**src/rtl/fifo_pkg.sv**
```systemverilog
// Shared constants and the occupancy count type for the 8 x 32 synchronous FIFO
// (pointer/flag controller and storage array).
package fifo_pkg;

    localparam int FIFO_DEPTH    = 8;
    localparam int FIFO_WIDE     = 32;
    localparam int FIFO_PTR_WIDE = 3;

    typedef logic [FIFO_PTR_WIDE:0] fifo_count_t;

endpackage

```
**src/rtl/fifo_flag_gen_if.sv**
```systemverilog
// Request/status bundle between the FIFO flag generator and its users.
// Watermark signals exist only with FIFO_FLAG_GEN_WATERMARK_EN defined.
interface fifo_flag_gen_if;
    import fifo_pkg::*;

    logic                     wr_req;
    logic                     rd_req;
    logic                     wr_en;
    logic                     rd_en;
    logic [FIFO_PTR_WIDE-1:0] wr_addr;
    logic [FIFO_PTR_WIDE-1:0] rd_addr;
    logic                     full;
    logic                     empty;
    fifo_count_t              count;
    logic                     rd_valid;
    logic                     overflow;
    logic                     underflow;
`ifdef FIFO_FLAG_GEN_WATERMARK_EN
    logic                     almost_full;
    logic                     almost_empty;
`endif

    modport master (
        output wr_req, rd_req,
        input  wr_en, rd_en, wr_addr, rd_addr, full, empty, count,
               rd_valid, overflow, underflow
`ifdef FIFO_FLAG_GEN_WATERMARK_EN
        , input almost_full, almost_empty
`endif
    );

    modport slave (
        input  wr_req, rd_req,
        output wr_en, rd_en, wr_addr, rd_addr, full, empty, count,
               rd_valid, overflow, underflow
`ifdef FIFO_FLAG_GEN_WATERMARK_EN
        , output almost_full, almost_empty
`endif
    );

endinterface

```
**src/rtl/fifo_ptr.sv**
```systemverilog
// Wrap-bit pointer register: the extra MSB distinguishes a full FIFO from an
// empty one when the address bits are equal.
module fifo_ptr
    import fifo_pkg::*;
#(
    parameter int PTR_WIDE = FIFO_PTR_WIDE
) (
    input  logic              clk,
    input  logic              rst,
    input  logic              inc,
    output logic [PTR_WIDE:0] ptr
);

    logic [PTR_WIDE:0] ptr_r;

    // Advance modulo 2*depth on each accepted access.
    always_ff @(posedge clk or posedge rst) begin
        if (rst) begin
            ptr_r <= '0;
        end else if (inc) begin
            ptr_r <= ptr_r + {{PTR_WIDE{1'b0}}, 1'b1};
        end else begin
            ptr_r <= ptr_r;
        end
    end

    assign ptr = ptr_r;

endmodule

```
**src/rtl/fifo_flag_gen.sv**
```systemverilog
// Pointer, occupancy and status controller for the 8-deep synchronous FIFO.
// Optional watermark flags: define FIFO_FLAG_GEN_WATERMARK_EN.
module fifo_flag_gen #(
    parameter int FIFO_DEPTH    = fifo_pkg::FIFO_DEPTH,
    parameter int FIFO_PTR_WIDE = fifo_pkg::FIFO_PTR_WIDE
`ifdef FIFO_FLAG_GEN_WATERMARK_EN
    ,
    parameter int AF_LEVEL      = 6,
    parameter int AE_LEVEL      = 2
`endif
) (
    input  logic             clk,
    input  logic             rst,
    fifo_flag_gen_if.slave   bus
);

    localparam logic [FIFO_PTR_WIDE:0] DEPTH_C = (FIFO_PTR_WIDE+1)'(FIFO_DEPTH);
    localparam logic [FIFO_PTR_WIDE:0] ONE_C   = (FIFO_PTR_WIDE+1)'(1);

    logic                   wr_acc_s;
    logic                   rd_acc_s;
    logic [FIFO_PTR_WIDE:0] wr_ptr_s;
    logic [FIFO_PTR_WIDE:0] rd_ptr_s;
    logic [FIFO_PTR_WIDE:0] count_nxt_s;
    logic [FIFO_PTR_WIDE:0] count_r;
    logic                   full_r;
    logic                   empty_r;
    logic                   rd_valid_r;
    logic                   overflow_r;
    logic                   underflow_r;

    fifo_ptr #(.PTR_WIDE(FIFO_PTR_WIDE)) u_wr_ptr (
        .clk (clk),
        .rst (rst),
        .inc (wr_acc_s),
        .ptr (wr_ptr_s)
    );

    fifo_ptr #(.PTR_WIDE(FIFO_PTR_WIDE)) u_rd_ptr (
        .clk (clk),
        .rst (rst),
        .inc (rd_acc_s),
        .ptr (rd_ptr_s)
    );

    // Acceptance gating and next occupancy; a refused side never moves count.
    always_comb begin
        wr_acc_s    = bus.wr_req & ~full_r;
        rd_acc_s    = bus.rd_req & ~empty_r;
        count_nxt_s = count_r;
        if (wr_acc_s & ~rd_acc_s) begin
            count_nxt_s = count_r + ONE_C;
        end else if (rd_acc_s & ~wr_acc_s) begin
            count_nxt_s = count_r - ONE_C;
        end else begin
            count_nxt_s = count_r;
        end
    end

    // Count, flags from next-state count, sticky errors and read-valid strobe.
    always_ff @(posedge clk or posedge rst) begin
        if (rst) begin
            count_r     <= '0;
            full_r      <= 1'b0;
            empty_r     <= 1'b1;
            rd_valid_r  <= 1'b0;
            overflow_r  <= 1'b0;
            underflow_r <= 1'b0;
        end else begin
            count_r     <= count_nxt_s;
            full_r      <= (count_nxt_s == DEPTH_C);
            empty_r     <= (count_nxt_s == '0);
            rd_valid_r  <= rd_acc_s;
            overflow_r  <= overflow_r | (bus.wr_req & full_r);
            underflow_r <= underflow_r | (bus.rd_req & empty_r);
        end
    end

`ifdef FIFO_FLAG_GEN_WATERMARK_EN
    localparam logic [FIFO_PTR_WIDE:0] AF_C = (FIFO_PTR_WIDE+1)'(AF_LEVEL);
    localparam logic [FIFO_PTR_WIDE:0] AE_C = (FIFO_PTR_WIDE+1)'(AE_LEVEL);

    logic almost_full_r;
    logic almost_empty_r;

    // Watermark flags, evaluated on the same next-state count as full/empty.
    always_ff @(posedge clk or posedge rst) begin
        if (rst) begin
            almost_full_r  <= 1'b0;
            almost_empty_r <= 1'b1;
        end else begin
            almost_full_r  <= (count_nxt_s >= AF_C);
            almost_empty_r <= (count_nxt_s <= AE_C);
        end
    end

    assign bus.almost_full  = almost_full_r;
    assign bus.almost_empty = almost_empty_r;
`endif

    // The array re-applies full/empty gating, so raw requests pass straight through.
    assign bus.wr_en     = bus.wr_req;
    assign bus.rd_en     = bus.rd_req;
    assign bus.wr_addr   = wr_ptr_s[FIFO_PTR_WIDE-1:0];
    assign bus.rd_addr   = rd_ptr_s[FIFO_PTR_WIDE-1:0];
    assign bus.full      = full_r;
    assign bus.empty     = empty_r;
    assign bus.count     = count_r;
    assign bus.rd_valid  = rd_valid_r;
    assign bus.overflow  = overflow_r;
    assign bus.underflow = underflow_r;

endmodule

```
**src/flat_wrapper.sv**
```systemverilog
// flat-port wrapper written by rule: the top's interface ports become plain ports
module fifo_flag_gen_flat 
#(
    parameter int FIFO_DEPTH    = fifo_pkg::FIFO_DEPTH,
    parameter int FIFO_PTR_WIDE = fifo_pkg::FIFO_PTR_WIDE

)
  (clk, rst, bus_wr_req, bus_rd_req, bus_wr_en, bus_rd_en, bus_wr_addr, bus_rd_addr, bus_full, bus_empty, bus_count, bus_rd_valid, bus_overflow, bus_underflow);
  fifo_flag_gen_if bus_i ();
  input  logic clk;
  input  logic rst;
  input wire logic [$bits(bus_i.wr_req)-1:0] bus_wr_req;
  input wire logic [$bits(bus_i.rd_req)-1:0] bus_rd_req;
  output wire logic [$bits(bus_i.wr_en)-1:0] bus_wr_en;
  output wire logic [$bits(bus_i.rd_en)-1:0] bus_rd_en;
  output wire logic [$bits(bus_i.wr_addr)-1:0] bus_wr_addr;
  output wire logic [$bits(bus_i.rd_addr)-1:0] bus_rd_addr;
  output wire logic [$bits(bus_i.full)-1:0] bus_full;
  output wire logic [$bits(bus_i.empty)-1:0] bus_empty;
  output wire logic [$bits(bus_i.count)-1:0] bus_count;
  output wire logic [$bits(bus_i.rd_valid)-1:0] bus_rd_valid;
  output wire logic [$bits(bus_i.overflow)-1:0] bus_overflow;
  output wire logic [$bits(bus_i.underflow)-1:0] bus_underflow;
  assign bus_i.wr_req = bus_wr_req;
  assign bus_i.rd_req = bus_rd_req;
  assign bus_wr_en = bus_i.wr_en;
  assign bus_rd_en = bus_i.rd_en;
  assign bus_wr_addr = bus_i.wr_addr;
  assign bus_rd_addr = bus_i.rd_addr;
  assign bus_full = bus_i.full;
  assign bus_empty = bus_i.empty;
  assign bus_count = bus_i.count;
  assign bus_rd_valid = bus_i.rd_valid;
  assign bus_overflow = bus_i.overflow;
  assign bus_underflow = bus_i.underflow;
  fifo_flag_gen #(.FIFO_DEPTH(FIFO_DEPTH), .FIFO_PTR_WIDE(FIFO_PTR_WIDE)) u_core (.clk(clk), .rst(rst), .bus(bus_i));
endmodule
```
**config.mk**
```make
export PLATFORM = ihp-sg13g2
export DESIGN_NAME = fifo_flag_gen_flat
export DESIGN_NICKNAME = d
export VERILOG_FILES = /design/src/rtl/fifo_pkg.sv /design/src/rtl/fifo_flag_gen_if.sv /design/src/rtl/fifo_ptr.sv /design/src/rtl/fifo_flag_gen.sv /design/src/flat_wrapper.sv
export SDC_FILE = /design/constraint.sdc
export NUM_CORES = 1
export LEC_CHECK = 0
export BUFFER_PORTS_ARGS = -buffer_cell sg13g2_buf_2
export CAP_MARGIN = 20
export CORE_AREA = 18 18 81 84
export CTS_BUF_LIST = sg13g2_buf_2 sg13g2_buf_4 sg13g2_buf_8
export CTS_CLUSTER_SIZE = 6
export DETAILED_ROUTE_END_ITERATION = 12
export DIE_AREA = 0 0 99 102
export PLACE_DENSITY = 0.6
export SYNTH_ARGS = -nofsm -noshare
export SYNTH_HDL_FRONTEND = slang
export SYNTH_SLANG_ARGS = --single-unit
```
**constraint.sdc**
```tcl
create_clock -name clk -period 1.2 [get_ports clk]
set_clock_uncertainty 0.1 [all_clocks]
set_input_delay 0.24 -clock clk [delete_from_list [all_inputs] [get_ports clk]]
set_output_delay 0.24 -clock clk [all_outputs]
set_load 0.01 [all_outputs]
```
Word level (Yosys, flattened, before mapping)
Cells that the tools add are included.

Equal/unequal tests: 1. Reduce and logical (&&, ||, !) cells: 1. Muxes and demuxes: 2. $add $sub $neg: 4. Bitwise operators: 12.

Operator list (number): $add A4 B1 Y4 const B (3); $mux W4 (2); $and A1 B1 Y1 (6); $eq A4 B4 Y1 const B (1); $logic_not A4 Y1 (1); $not A1 Y1 (4); $sub A4 B1 Y4 const B (1); $or A1 B1 Y1 (2).

Word-level logic and storage cells: 28. Input bits: 4. Flip-flop bits (word level): 17. Output and inout port bits: 17.

Depth between registers and ports, before layout
Gate-level depths: netlist of run 1.

Depth after elaboration: 7. Depth in mapped cells: 4. Depth with buffers taken out: 4.

By module
From an unflattened synthesis of run 1, not the netlist that was laid out.

Cell total of the unflattened synthesis: 68. Area total of the unflattened synthesis: 1360.6 µm².

Modules (own cells, without submodules): fifo_flag_gen (sequential area each 440.9 µm², cells an instance 44, times used 1, area an instance 787.3 µm²); fifo_ptr (sequential area each 196.0 µm², cells an instance 12, times used 2, area an instance 286.7 µm²).

Worst setup path before layout of run 1
OpenSTA, ideal clock, no wires.

Path kind: input to register. Start point: input bus_wr_req. End point: register u_core.full_r (netlist: u_core.bus.full). Stages: 4. Setup time: 117 ps. Data arrival time: 791 ps. Path slack: 191 ps. Required time: 983 ps. Path buffers: 0. Cell sequence: nor2b_2 -> and4_1 -> mux2_2 -> a21o_1.

Word-level cells in the longest chain between the ends: 6. Elaborated cells on any way between the ends: 7. Classes of those cells: eq/ne: 1; mux: 2; bitwise: 4.

Ends and longest elaborated chain: start, declared (RTL line flat_wrapper.sv:12) `input wire logic [$bits(bus_i.wr_req)-1:0] bus_wr_req;`; $and A1 B1 Y1 (*) (RTL line fifo_flag_gen.sv:48) `wr_acc_s = bus.wr_req & ~full_r;`; $not A1 Y1 (RTL line fifo_flag_gen.sv:53) `end else if (rd_acc_s & ~wr_acc_s) begin`; $and A1 B1 Y1 (RTL line fifo_flag_gen.sv:53); $mux W4 (RTL line fifo_flag_gen.sv:53); $mux W4 (*) (RTL line fifo_flag_gen.sv:51) `if (wr_acc_s & ~rd_acc_s) begin`; $eq A4 B4 Y1 (*) (RTL line fifo_flag_gen.sv:71) `full_r <= (count_nxt_s == DEPTH_C);`; end signal, assigned (RTL line fifo_flag_gen.sv:71); end, declared (RTL line fifo_flag_gen.sv:26) `logic full_r;`.

Every way passes the cells marked *; elsewhere a longest branch is shown, timed or not. A chain may end at the register's enable or synchronous reset.

Final worst setup path of run 1
Start point: register u_core.full_r (netlist: u_core.bus.full). End point: register u_core.count_r[3] (netlist: u_core.bus.count[3]).

Word-level cells in the longest chain between the ends: 6. Elaborated cells on any way between the ends: 7. Classes of those cells: mux: 2; bitwise: 5.

Ends and longest elaborated chain: $not A1 Y1 (*) (RTL line fifo_flag_gen.sv:48); $and A1 B1 Y1 (*) (RTL line fifo_flag_gen.sv:48); $not A1 Y1 (RTL line fifo_flag_gen.sv:53); $and A1 B1 Y1 (RTL line fifo_flag_gen.sv:53); $mux W4 (RTL line fifo_flag_gen.sv:53); $mux W4 (*) (RTL line fifo_flag_gen.sv:51); net u_core.count_nxt_s[3] (RTL line fifo_flag_gen.sv:24) `logic [FIFO_PTR_WIDE:0] count_nxt_s;`; end signal, assigned (RTL line fifo_flag_gen.sv:70) `count_r <= count_nxt_s;`; end, declared (RTL line fifo_flag_gen.sv:25) `logic [FIFO_PTR_WIDE:0] count_r;`.

Mark *: on every way through the listed nets, which the timed path passes. The rest lies on a longest branch.

==> results of run 1 <==
==> synthesized netlist by cell type <==
master | number | area share
dfrbpq_1 | 15 | 0.60
xnor2_1 | 9 | 0.11
inv_1 | 5 | 0.022
a21o_1 | 3 | 0.031
buf_1 | 3 | 0.018
nor4_1 | 3 | 0.027
a22oi_1 | 2 | 0.018
and3_1 | 2 | 0.021
mux2_2 | 2 | 0.032
nand2_1 | 2 | 0.012
nand2b_1 | 2 | 0.015
nand3_1 | 2 | 0.015
nor2_1 | 2 | 0.012
xor2_1 | 2 | 0.024
a21oi_1 | 1 | 0.0074
and4_1 | 1 | 0.012
mux2_1 | 1 | 0.015
nand2_2 | 1 | 0.0088
nor2b_2 | 1 | 0.010
==> critical path: cells and delay by family, from the launching register on <==
kind | cells | cell delay, ns
flip-flops | 1 | 0.22
AND/OR/NAND/NOR | 2 | 0.32
multiplexers | 1 | 0.18
XOR/XNOR | 1 | 0.09
==> logic make-up after synthesis <==
family,Yosys count,synth area share
simple gates,16,0.131
flops,15,0.597
xor+xnor,11,0.130
buf+inv,8,0.0398
compound gates,6,0.0559
mux,3,0.0471
==> power by group through the flow <==
| stage | clock network [mW] | registers, mW | logic, mW |
|---|---|---|---|
| 2_1_floorplan | 0 | 1.15 | 0.278 |
| 3_3_place_gp | 0 | 1.15 | 0.520 |
| 3_5_place_dp | 0 | 1.15 | 0.527 |
| 4_1_cts | 0.204 | 1.14 | 0.528 |
| 5_1_grt | 0.229 | 1.17 | 0.567 |
| 6_report | 0.193 | 1.14 | 0.514 |
==> path summary, 6_finish.rpt <==
kind,end,cells past startpoint,startpoint
max,u_core.bus.count[3],4,u_core.bus.full
min reg2reg,u_core.u_wr_ptr.ptr[2],1,u_core.u_wr_ptr.ptr[2]
max in group asynchronous,u_core.bus.count[2],3,rst
min in group asynchronous,u_core.bus.rd_valid,2,rst
min,u_core.u_wr_ptr.ptr[0],3,bus_wr_req
max reg2reg,u_core.bus.count[3],4,u_core.bus.full
==> state kept, by name (all words and copies together), names as in the netlist <==
signal	count
u_core.bus.count	4
u_core.u_rd_ptr.ptr	3
u_core.u_wr_ptr.ptr	3
u_core.bus.empty	1
u_core.bus.full	1
u_core.bus.overflow	1
u_core.bus.rd_valid	1
u_core.bus.underflow	1
==> area by class of cell <==
class / count / area, um^2 / area share
multi-input combinational: 36 / 448 / 0.302
sequential: 15 / 735 / 0.495
inverter: 5 / 27.2 / 0.0183
timing repair buffer: 25 / 225 / 0.151
clock buffer: 5 / 45.4 / 0.0305
clock inverter: 1 / 5.44 / 0.00366
==> per-stage QoR <==
step | hold WS, ns | instance area (um^2) | util
after floorplan | 0.186 | 1230 | -
after global placement | 0.170 | 1440 | 0.358
after detailed placement | 0.172 | 1440 | 0.358
after CTS | 0.146 | 1490 | 0.371
after global routing | 0.134 | 1490 | 0.371
final | 0.154 | 1490 | 0.371
==> layer usage <==
metal,vias up,part of all wire,track usage
Metal1,264,-,-
Metal2,200,0.54,0.0668
Metal3,0,0.46,0.0528
Metal4,0,0,0
Metal5,-,0,0
==> summary by stage, run 1 <==
Route
The wire length reported by the detailed router is 1970 um. The post-route antenna net violation count is 0. The detail-routed via count per cell is 5.33. For this block, the via count after detailed routing is 464.

In the final routing, the length of wire on Metal2 measures 1070 um. The routed design uses 898 um of Metal3 wire. In this run, the number of DRC markers left after iteration 0 of detailed routing was 19. In the detailed route, the total length drawn on Metal4 is 0 um. The number of detailed-routing iterations run before antenna repair is 4.

For this run, design rule violations remaining after detail routing come to 0. The mean routed wirelength per cell is 22.6 um.

Clock network
Buffers inserted to repair hold after CTS numbered 0. The CTS sink count is 15. Clock-pin slew was measured on the worst setup and hold paths at 0.05 ns.

The tree is rooted in a buf_2. The CTS tree is done. The clock tree buffer depth is 2.

The post-cts resize count is 0. The later pin in the worst-skew pair is clocked with a latency of 0.18 ns. The H-tree depth is 2. The number of CTS-inserted buffers is 5. The number of buffers inserted by post-CTS setup repair is 0.

Global routing
The number of global-route vias before repair was 495. The first global-routing pass estimated 3040 um of wire. Entering global routing, the biggest net connects 9 pins. The number of antenna violations at the first check in global routing is 0. In the global route stage, overall resource usage came out at 0.0296. The sum of overflow across all layers after global routing is 0.

Setup path
For this design, the slowest cell found on the critical path is nor4_1. By startpoint and endpoint, the worst setup path is classified as reg2reg. The endpoint type of the worst setup path is a register.

In this run the worst path has a maximum fanout of 7. The worst-case register-to-register setup slack is 0.17 ns. The worst setup path is launched from a register. The critical path goes through nor2b_2 -> nor4_1 -> mux2_1 -> xor2_1. The endpoint arrival time on the critical path is 0.99 ns. The highest cell delay on the worst timing path is 0.24 ns. At the worst endpoint, the required time is 1.16 ns.

Logic synthesis
The mean area per synthesized cell is 20.9 um^2. The count of unique library cells instantiated by Yosys is 19. The mapped netlist covers 1230 um^2. The number of warnings reported in the yosys synthesis log is 1.

After synthesis the netlist holds a flip-flop and latch count of 15. The portion of the post-synthesis area used by sequential elements is 0.597. The net count after synthesis is 63. The cell count after synthesis is 59.

Power and ir drop
IR analysis of the VDD net gives a maximum drop of 2.84 mV. The sequential share of power is 0.617. Summed over all cells, the static leakage comes to 163 nW. Total power for the finished layout comes to 1.85 mW. The share of total power dissipated in the clock network is 0.104. Of the total power, the share spent switching nets is 0.258. The analysis attributes to net switching a power of 476 uW. In this run the power density over the cells is 1240 nW/um^2. The combinational power share is 0.279. The internal power is 1.37 mW.

STA
The number of endpoints with negative hold slack in the final report is 0. Setup repair after global routing left no endpoint under its margin. The number of endpoints failing setup at the final stage is 0.

The shortest period the worst path allows is 1.03 ns. The headroom to the max-slew limit is 0.896. The setup slack of the critical path after layout is 0.170 ns. The share of the clock period used by the worst path after layout is 0.858. The transition time of the tightest slew-check pin is 0.260 ns. Static timing analysis puts the maximum clock frequency at 971 MHz. Adding up every negative setup slack in the final design gives 0 ns. The max-fanout violation count was 0.

The max-slew violation count came to 0.

Layout
After the flow finishes, the layout carries non-filler instances totaling 87. For this run, the post-layout net count is 92. The antenna diode instance count is 0. Compared with the post-synthesis result, the final layout area differs by 20.6%. The library cell used most frequently in the layout, excluding fill and tap cells, is buf_2.

In the final layout, the share of cells above drive strength 1 is 0.345. The top cell types in the final layout, fill and taps aside, are buf_2, dfrbpq_1, xnor2_1. After filler insertion, the fill cell instance count of the layout stands at 265.

Place
The half-perimeter wire length of the detailed placement result is 1540 um. The placement-stage worst setup slack is 0.0440 ns. Counting tap cells, the placed design contains a total of 81 instances. The weighted congestion at the end of routability-driven global placement is 0.458.

The number of port buffers is 20.

Floorplan
The region available for standard cell placement spans 4010 um^2. The die is 102 um tall. During I/O placement, the number of pins put on the boundary was 21. The number of placement rows is 17. During tapcell insertion the tool placed 0 well taps.

The initial utilization of the core area, before any placement, comes to 0.307. The overall die area is 10100 um^2. In this run the horizontal extent of the chip is 99 um.

Flow run
The number of max-cap violations is 0.

Outcome
The flow ran to the end, and the final reports show no timing, DRC or antenna violations.

Hold path
The min-delay analysis places its worst path in the category in2reg.
(Power assumes the default switching activity.)
==> inputs of run 2 (changes only) <==
--- a/config.mk
+++ b/config.mk
@@ -12,7 +12,8 @@
 export CTS_CLUSTER_SIZE = 6
 export DETAILED_ROUTE_END_ITERATION = 12
 export DIE_AREA = 0 0 99 102
-export PLACE_DENSITY = 0.6
+export PLACE_DENSITY = 0.64
 export SYNTH_ARGS = -nofsm -noshare
 export SYNTH_HDL_FRONTEND = slang
+export SYNTH_HIERARCHICAL = 1
 export SYNTH_SLANG_ARGS = --single-unit
==> summary by stage, run 2 <==
Clock network
The number of CTS-inserted buffers is 5 (unchanged). The H-tree depth is 2 (unchanged). The clock-pin slew on the worst setup and hold paths is 0.05 ns (about the same). The hold-fix buffer count after cts came to 0 (unchanged). The clock latency of the later-clocked register in the worst-skew pair came to 0.18 ns (about the same). The CTS tree is done. The post-cts resize count is 0 (unchanged). The clock tree buffer depth came to 2 (unchanged).

The CTS sink count is 15 (unchanged). The number of buffers inserted by post-CTS setup repair was 0 (unchanged). The clock root buffer is buf_2.

Route
The violation count after the first detailed-routing iteration is 22 (+3). The overall via count from detail_route is 491 (+5.8%). The DRC violations left is 0 (unchanged). The detailed-routed wire length on Metal3 is 810 um (-9.8%). The routed length on Metal2 is 1180 um (+10%). The mean routed wirelength per cell is 23.1 um (+2.1%).

The detailed-routed wire length on Metal4 came to 39 um (+39 um). The post-route antenna net violation count is 0 (unchanged). The number of detailed-routing iterations run before antenna repair is 4 (unchanged). The wire length reported by the detailed router came to 2030 um (+3.3%). The detail-routed via count per cell is 5.58 (+4.6%).

Floorplan
The boundary pin count is 21 (unchanged). The die boundary width is 99 um (unchanged). The number of placement rows came to 17 (unchanged). The initial core utilization was 0.302 (-0.00498). The number of tap instances was 0 (unchanged).

The area of the core came to 4010 um^2 (unchanged). The die height came to 102 um (unchanged). The overall die area came to 10100 um^2 (unchanged).

STA
The headroom to the max-slew limit is 0.936 (+0.0394). The final hold slack is 0.155 ns (+0.000945 ns). The share of the clock period used by the worst path after layout came to 0.830 (-0.0279).

The post-route setup TNS was 0 ns (unchanged). The timing-limited maximum frequency is 1000 MHz (+3.4%). The transition time of the tightest slew-check pin is 0.162 ns (-0.0988 ns). The max-slew violation count came to 0 (unchanged). The max-fanout violation count is 0 (unchanged).

Setup repair after global routing left no endpoint under its margin. The setup slack of the critical path after layout was 0.204 ns (+0.0335 ns). The number of endpoints with negative hold slack in the final report was 0 (unchanged).

The number of endpoints failing setup at the final stage is 0 (unchanged). The shortest period the worst path allows is 0.996 ns (-0.0335 ns).

Global routing
The wire length of the first global-routing pass is 3280 um (+7.8%). The number of antenna violations at the first check in global routing is 0 (unchanged). The busiest layer in global routing is Metal2.

The overall global routing resource usage is 0.0318 (+0.00219). The sum of overflow across all layers after global routing is 0 (unchanged). The Metal4 usage is 0 (unchanged). The Metal3 track demand over resource is 0.0427 (-0.0100). The pin count of the biggest net entering global routing is 9 (unchanged). The number of global-route vias before repair is 518 (+4.6%). The Metal2 track utilization from global routing came to 0.0893 (+0.0226).

Layout
The utilization after layout came to 0.361 (-0.00995). The number of flip-flops in the largest register is 4 (unchanged). The fraction of final layout cells with drive strength greater than 1 was 0.330 (-0.0153). The library cell used most frequently in the layout, excluding fill and tap cells, is buf_2. From synthesis to final layout, the design area changed by 19.3%. The antenna diode instance count is 0 (unchanged). In the layout the commonest cells are buf_2, dfrbpq_1, inv_1.

The number of filler instances in the final layout is 272 (+2.6%). The number of nets in the final layout is 93 (+1.1%). The area used by multi-input combinational logic is 419 um^2 (-6.5%).

The sequential cell area was 735 um^2 (unchanged). The total non-filler cell area in the finished layout is 1450 um^2 (-2.7%).

Setup path
The maximum fanout along the worst path came to 6 (-1). The required time at the worst-slack endpoint is 0.86 ns (-0.30 ns). The top cell family by delay on the critical path is buffers and inverters.

The worst setup path is captured at a primary output. The highest cell delay on the worst timing path is 0.24 ns (about the same). The worst setup path is launched from a register. The highest-delay cell along the critical path is dfrbpq_1.

The endpoint arrival time on the critical path is 0.66 ns (-0.33 ns). Walking the worst path, the cells encountered are buf_1 -> buf_2. The critical path starts at u_core/bus.count[0]. The startpoint identified for the worst register-to-register timing path is u_core/bus.full.

By startpoint and endpoint, the worst setup path is classified as reg2out. The sum of buffers and inverters on the critical path is 2 (+2).

Logic synthesis
The mean area per synthesized cell is 19.5 um^2 (-6.4%). The cell count after synthesis is 62 (+5.1%). The summed instance area of the synthesized netlist is 1210 um^2 (-1.6%). The net count after synthesis came to 66 (+4.8%). The number of warnings reported in the yosys synthesis log is 6 (+5).

Hold path
The worst hold path begins at bus_rd_req. The tightest min-delay check is of the in2reg type.

Flow run
The number of max-cap violations is 0 (unchanged).

Place
The post-detailed-placement cell area is 1400 um^2 (-2.8%). The half-perimeter wire length of the detailed placement result is 1620 um (+5.2%). The placement-stage worst setup slack is 0.0753 ns (+0.0313 ns). The weighted congestion at the end of routability-driven global placement is 0.470 (+2.7%).

The number of port buffers is 20 (unchanged).

Outcome
The flow ran to the end, and the final reports show no timing, DRC or antenna violations.

Power and ir drop
The cell area power density came to 1260 nW/um^2 (+1.3%). The total leakage power was 165 nW (+1.2%). The peak supply drop is 3.92 mV (+38%).
-- run 2: per-stage QoR --
stage,instances,power (mW)
finish,88,1.82
global route,88,1.95
CTS,88,1.84
detailed placement,82,1.65
global placement,82,1.63
floorplan,62,1.40
-- run 2: worst paths after layout --
| path | to | slack (ns) | cells after the start |
|---|---|---|---|
| max | bus_count[0] | 0.20 | 2 |
| min | u_core/bus.underflow | 0.16 | 2 |
| max reg2reg | u_core/bus.full | 0.23 | 4 |
| min reg2reg | u_core/u_wr_ptr/ptr[2] | 0.19 | 1 |
| max in group asynchronous | u_core/bus.full | 0.63 | 3 |
| min in group asynchronous | u_core/bus.rd_valid | 0.18 | 2 |
-- run 2: per-layer routing --
| metal | part of all wire | vias up |
|---|---|---|
| Metal5 | 0 | - |
| Metal2 | 0.58 | 210 |
| Metal1 | - | 271 |
| Metal3 | 0.40 | 10 |
| Metal4 | 0.019 | 0 |
-- run 2: where the power goes --
part | internal (mW) | switching [mW] | total, mW
Clock | 0.0846 | 0.107 | 0.191
Combinational | 0.263 | 0.248 | 0.510
Sequential | 0.984 | 0.134 | 1.12
Total | 1.33 | 0.489 | 1.82
-- run 2: cell type report --
class                           count  share of cell area
Clock buffer                        5              0.0314
Clock inverter                      1             0.00376
Inverter                            8              0.0301
Multi-Input combinational cell     37               0.290
Sequential cell                    15               0.508
Timing Repair Buffer               22               0.137
==> inputs of run 3 (changes only) <==
--- a/config.mk
+++ b/config.mk
@@ -12,7 +12,7 @@
 export CTS_CLUSTER_SIZE = 6
 export DETAILED_ROUTE_END_ITERATION = 12
 export DIE_AREA = 0 0 99 102
-export PLACE_DENSITY = 0.64
+export PLACE_DENSITY = 0.66
 export SYNTH_ARGS = -nofsm -noshare
 export SYNTH_HDL_FRONTEND = slang
 export SYNTH_HIERARCHICAL = 1
==> constraint.sdc (replaced) <==
create_clock -name clk -period 0.9 [get_ports clk]
set_clock_uncertainty 0.1 [all_clocks]
set_input_delay 0.18 -clock clk [delete_from_list [all_inputs] [get_ports clk]]
set_output_delay 0.18 -clock clk [all_outputs]
set_load 0.01 [all_outputs]
==> summary by stage, run 3 (synthesized netlist as in run 2, its figures left out) <==
Clock network
The clock latency of the later-clocked register in the worst-skew pair is 0.18 ns (about the same). The clock root buffer is buf_2. The H-tree depth is 2 (unchanged).

The CTS tree is done. The clock tree buffer depth came to 2 (unchanged). The number of CTS-inserted buffers was 5 (unchanged). The CTS sink count is 15 (unchanged).

The clock-pin slew on the worst setup and hold paths was 0.05 ns (about the same). The hold-fix buffer count after cts was 0 (unchanged).

Layout
The antenna diode instance count is 0 (unchanged). The leading cell type in the layout, fill and taps excluded is buf_2. The area used by multi-input combinational logic is 426 um^2 (+1.7%).

The number of nets in the final layout is 108 (+16%). The number of flip-flops in the largest register was 4 (unchanged). The fraction of final layout cells with drive strength greater than 1 is 0.379 (+0.0491).

In the layout the commonest cells are buf_2, buf_1, dfrbpq_1. The number of filler instances in the final layout is 277 (+1.8%). The sequential cell area is 744 um^2 (+1.2%). The synthesis-to-layout area growth is 32.5%.

STA
Setup repair after global routing could not meet its margin everywhere. The number of endpoints with negative hold slack in the final report is 0 (unchanged). The setup slack of the critical path after layout is 0.0141 ns (-0.190 ns). The transition time of the tightest slew-check pin was 0.157 ns (-0.00457 ns).

The final hold slack was 0.165 ns (+0.00958 ns). Subtracting the final worst setup slack from the clock period gives 0.886 ns. The max-fanout violation count was 0 (unchanged). In the finished design, the share of the clock period the worst path needs comes to 0.984. The post-route setup TNS is 0 ns (unchanged). The headroom to the max-slew limit was 0.937 (+0.00182).

Based on the critical path, the design can be clocked at up to 1130 MHz. The max-slew violation count is 0 (unchanged). The number of endpoints failing setup at the final stage came to 0 (unchanged).

Global routing
The number of global-route vias before repair is 569 (+9.8%). The pin count of the biggest net entering global routing is 8 (-1). The number of antenna violations at the first check in global routing was 0 (unchanged). The overall global routing resource usage came to 0.0317 (-0.000104). The sum of overflow across all layers after global routing is 0 (unchanged). The wire length of the first global-routing pass was 3410 um (+4.2%).

Setup path
The highest-delay cell along the critical path is and4_1. The worst-case register-to-register setup slack came to 0.01 ns (-0.22 ns). The critical path class is reg2reg. The highest cell delay on the worst timing path came to 0.20 ns (-0.04 ns). The required time at the worst-slack endpoint is 0.87 ns (about the same).

The category of the worst setup path launch point is a register. The critical path goes through nor2b_2 -> and4_1 -> a22oi_1 -> xnor2_1. The worst setup path is captured at a register.

The endpoint arrival time on the critical path is 0.86 ns (+0.20 ns). The maximum fanout along the worst path is 5 (-1).

Floorplan
The boundary pin count was 21 (unchanged). The die height is 102 um (unchanged). The number of tap instances is 0 (unchanged). The overall die area came to 10100 um^2 (unchanged). The initial core utilization came to 0.302 (unchanged).

The die boundary width was 99 um (unchanged). The number of placement rows is 17 (unchanged). The area of the core is 4010 um^2 (unchanged).

Power and ir drop
The peak supply drop is 6.86 mV (+75%). The total leakage power is 154 nW (-6.4%). The cell area power density is 1620 nW/um^2 (+29%).

The total power draw is 2.60 mW (+43%).

Route
The detail-routed via count per cell was 5.21 (-6.6%). The violation count after the first detailed-routing iteration is 45 (+100%). The overall via count from detail_route is 537 (+9.4%). The number of detailed-routing iterations run before antenna repair is 4 (unchanged). The wire length reported by the detailed router is 2150 um (+6.0%).

The mean routed wirelength per cell was 20.9 um (-9.5%). The post-route antenna net violation count is 0 (unchanged). The DRC violations left is 0 (unchanged).

Flow run
The number of max-cap violations came to 0 (unchanged).

Outcome
The flow ran to the end, and the final reports show no timing, DRC or antenna violations.

Place
The weighted congestion at the end of routability-driven global placement came to 0.454 (-3.3%). The number of port buffers is 20 (unchanged). The placement-stage worst setup slack is -0.0940 ns (-0.169 ns). The half-perimeter wire length of the detailed placement result is 1690 um (+4.4%).

Hold path
In this run the worst hold path is classified as in2async.
## run 3: critical path, delay by kind of cell (launching register included)
family | cells | cell delay [ns]
flip-flops | 1 | 0.19
AO/OA/AOI/OAI | 1 | 0.08
XOR/XNOR | 1 | 0.10
AND/OR/NAND/NOR | 2 | 0.30
## run 3: per-stage QoR
step                      std cells  area, um^2  utilization
final                           103        1610        0.400
after detailed placement         95        1490        0.371
after floorplan                  62        1210            -
after CTS                       101        1540        0.385
after global placement           95        1490        0.371
after global routing            103        1610        0.400
## run 3: path summary, 6_finish.rpt
| kind | startpoint | end | cells past startpoint |
|---|---|---|---|
| max | u_core/bus.full | u_core/bus.count[3] | 4 |
| min | rst | u_core/u_rd_ptr/ptr[2] | 2 |
| max reg2reg | u_core/bus.full | u_core/bus.count[3] | 4 |
| min reg2reg | u_core/u_rd_ptr/ptr[2] | u_core/u_rd_ptr/ptr[2] | 1 |
| max in group asynchronous | rst | u_core/bus.underflow | 3 |
| min in group clk | bus_rd_req | u_core/bus.underflow | 3 |
## run 3: repair_timing
action / CTS / global route
gates resized for setup: 2 / 11
setup endpoints to repair: 3 / 12
setup buffers: 0 / 2
pin swaps: 0 / 8
## run 3: final cells by class
cell class,count,share of cell area
Clock buffer,5,0.0282
Clock inverter,1,0.00339
Inverter,8,0.0282
Multi-Input combinational cell,37,0.266
Sequential cell,15,0.463
Timing Repair Buffer,37,0.211
## run 3: per-layer routing
| layer | wire length (um) | vias to the layer above | GRT usage |
|---|---|---|---|
| Metal3 | 893 | 6 | 0.0457 |
| Metal5 | 0 | - | 0 |
| Metal4 | 33 | 0 | 0 |
| Metal2 | 1230 | 231 | 0.0851 |
| Metal1 | - | 300 | - |
## run 3: power by group
part,internal [mW],switching (mW)
logic,0.471,0.382
clock network,0.113,0.146
registers,1.33,0.157
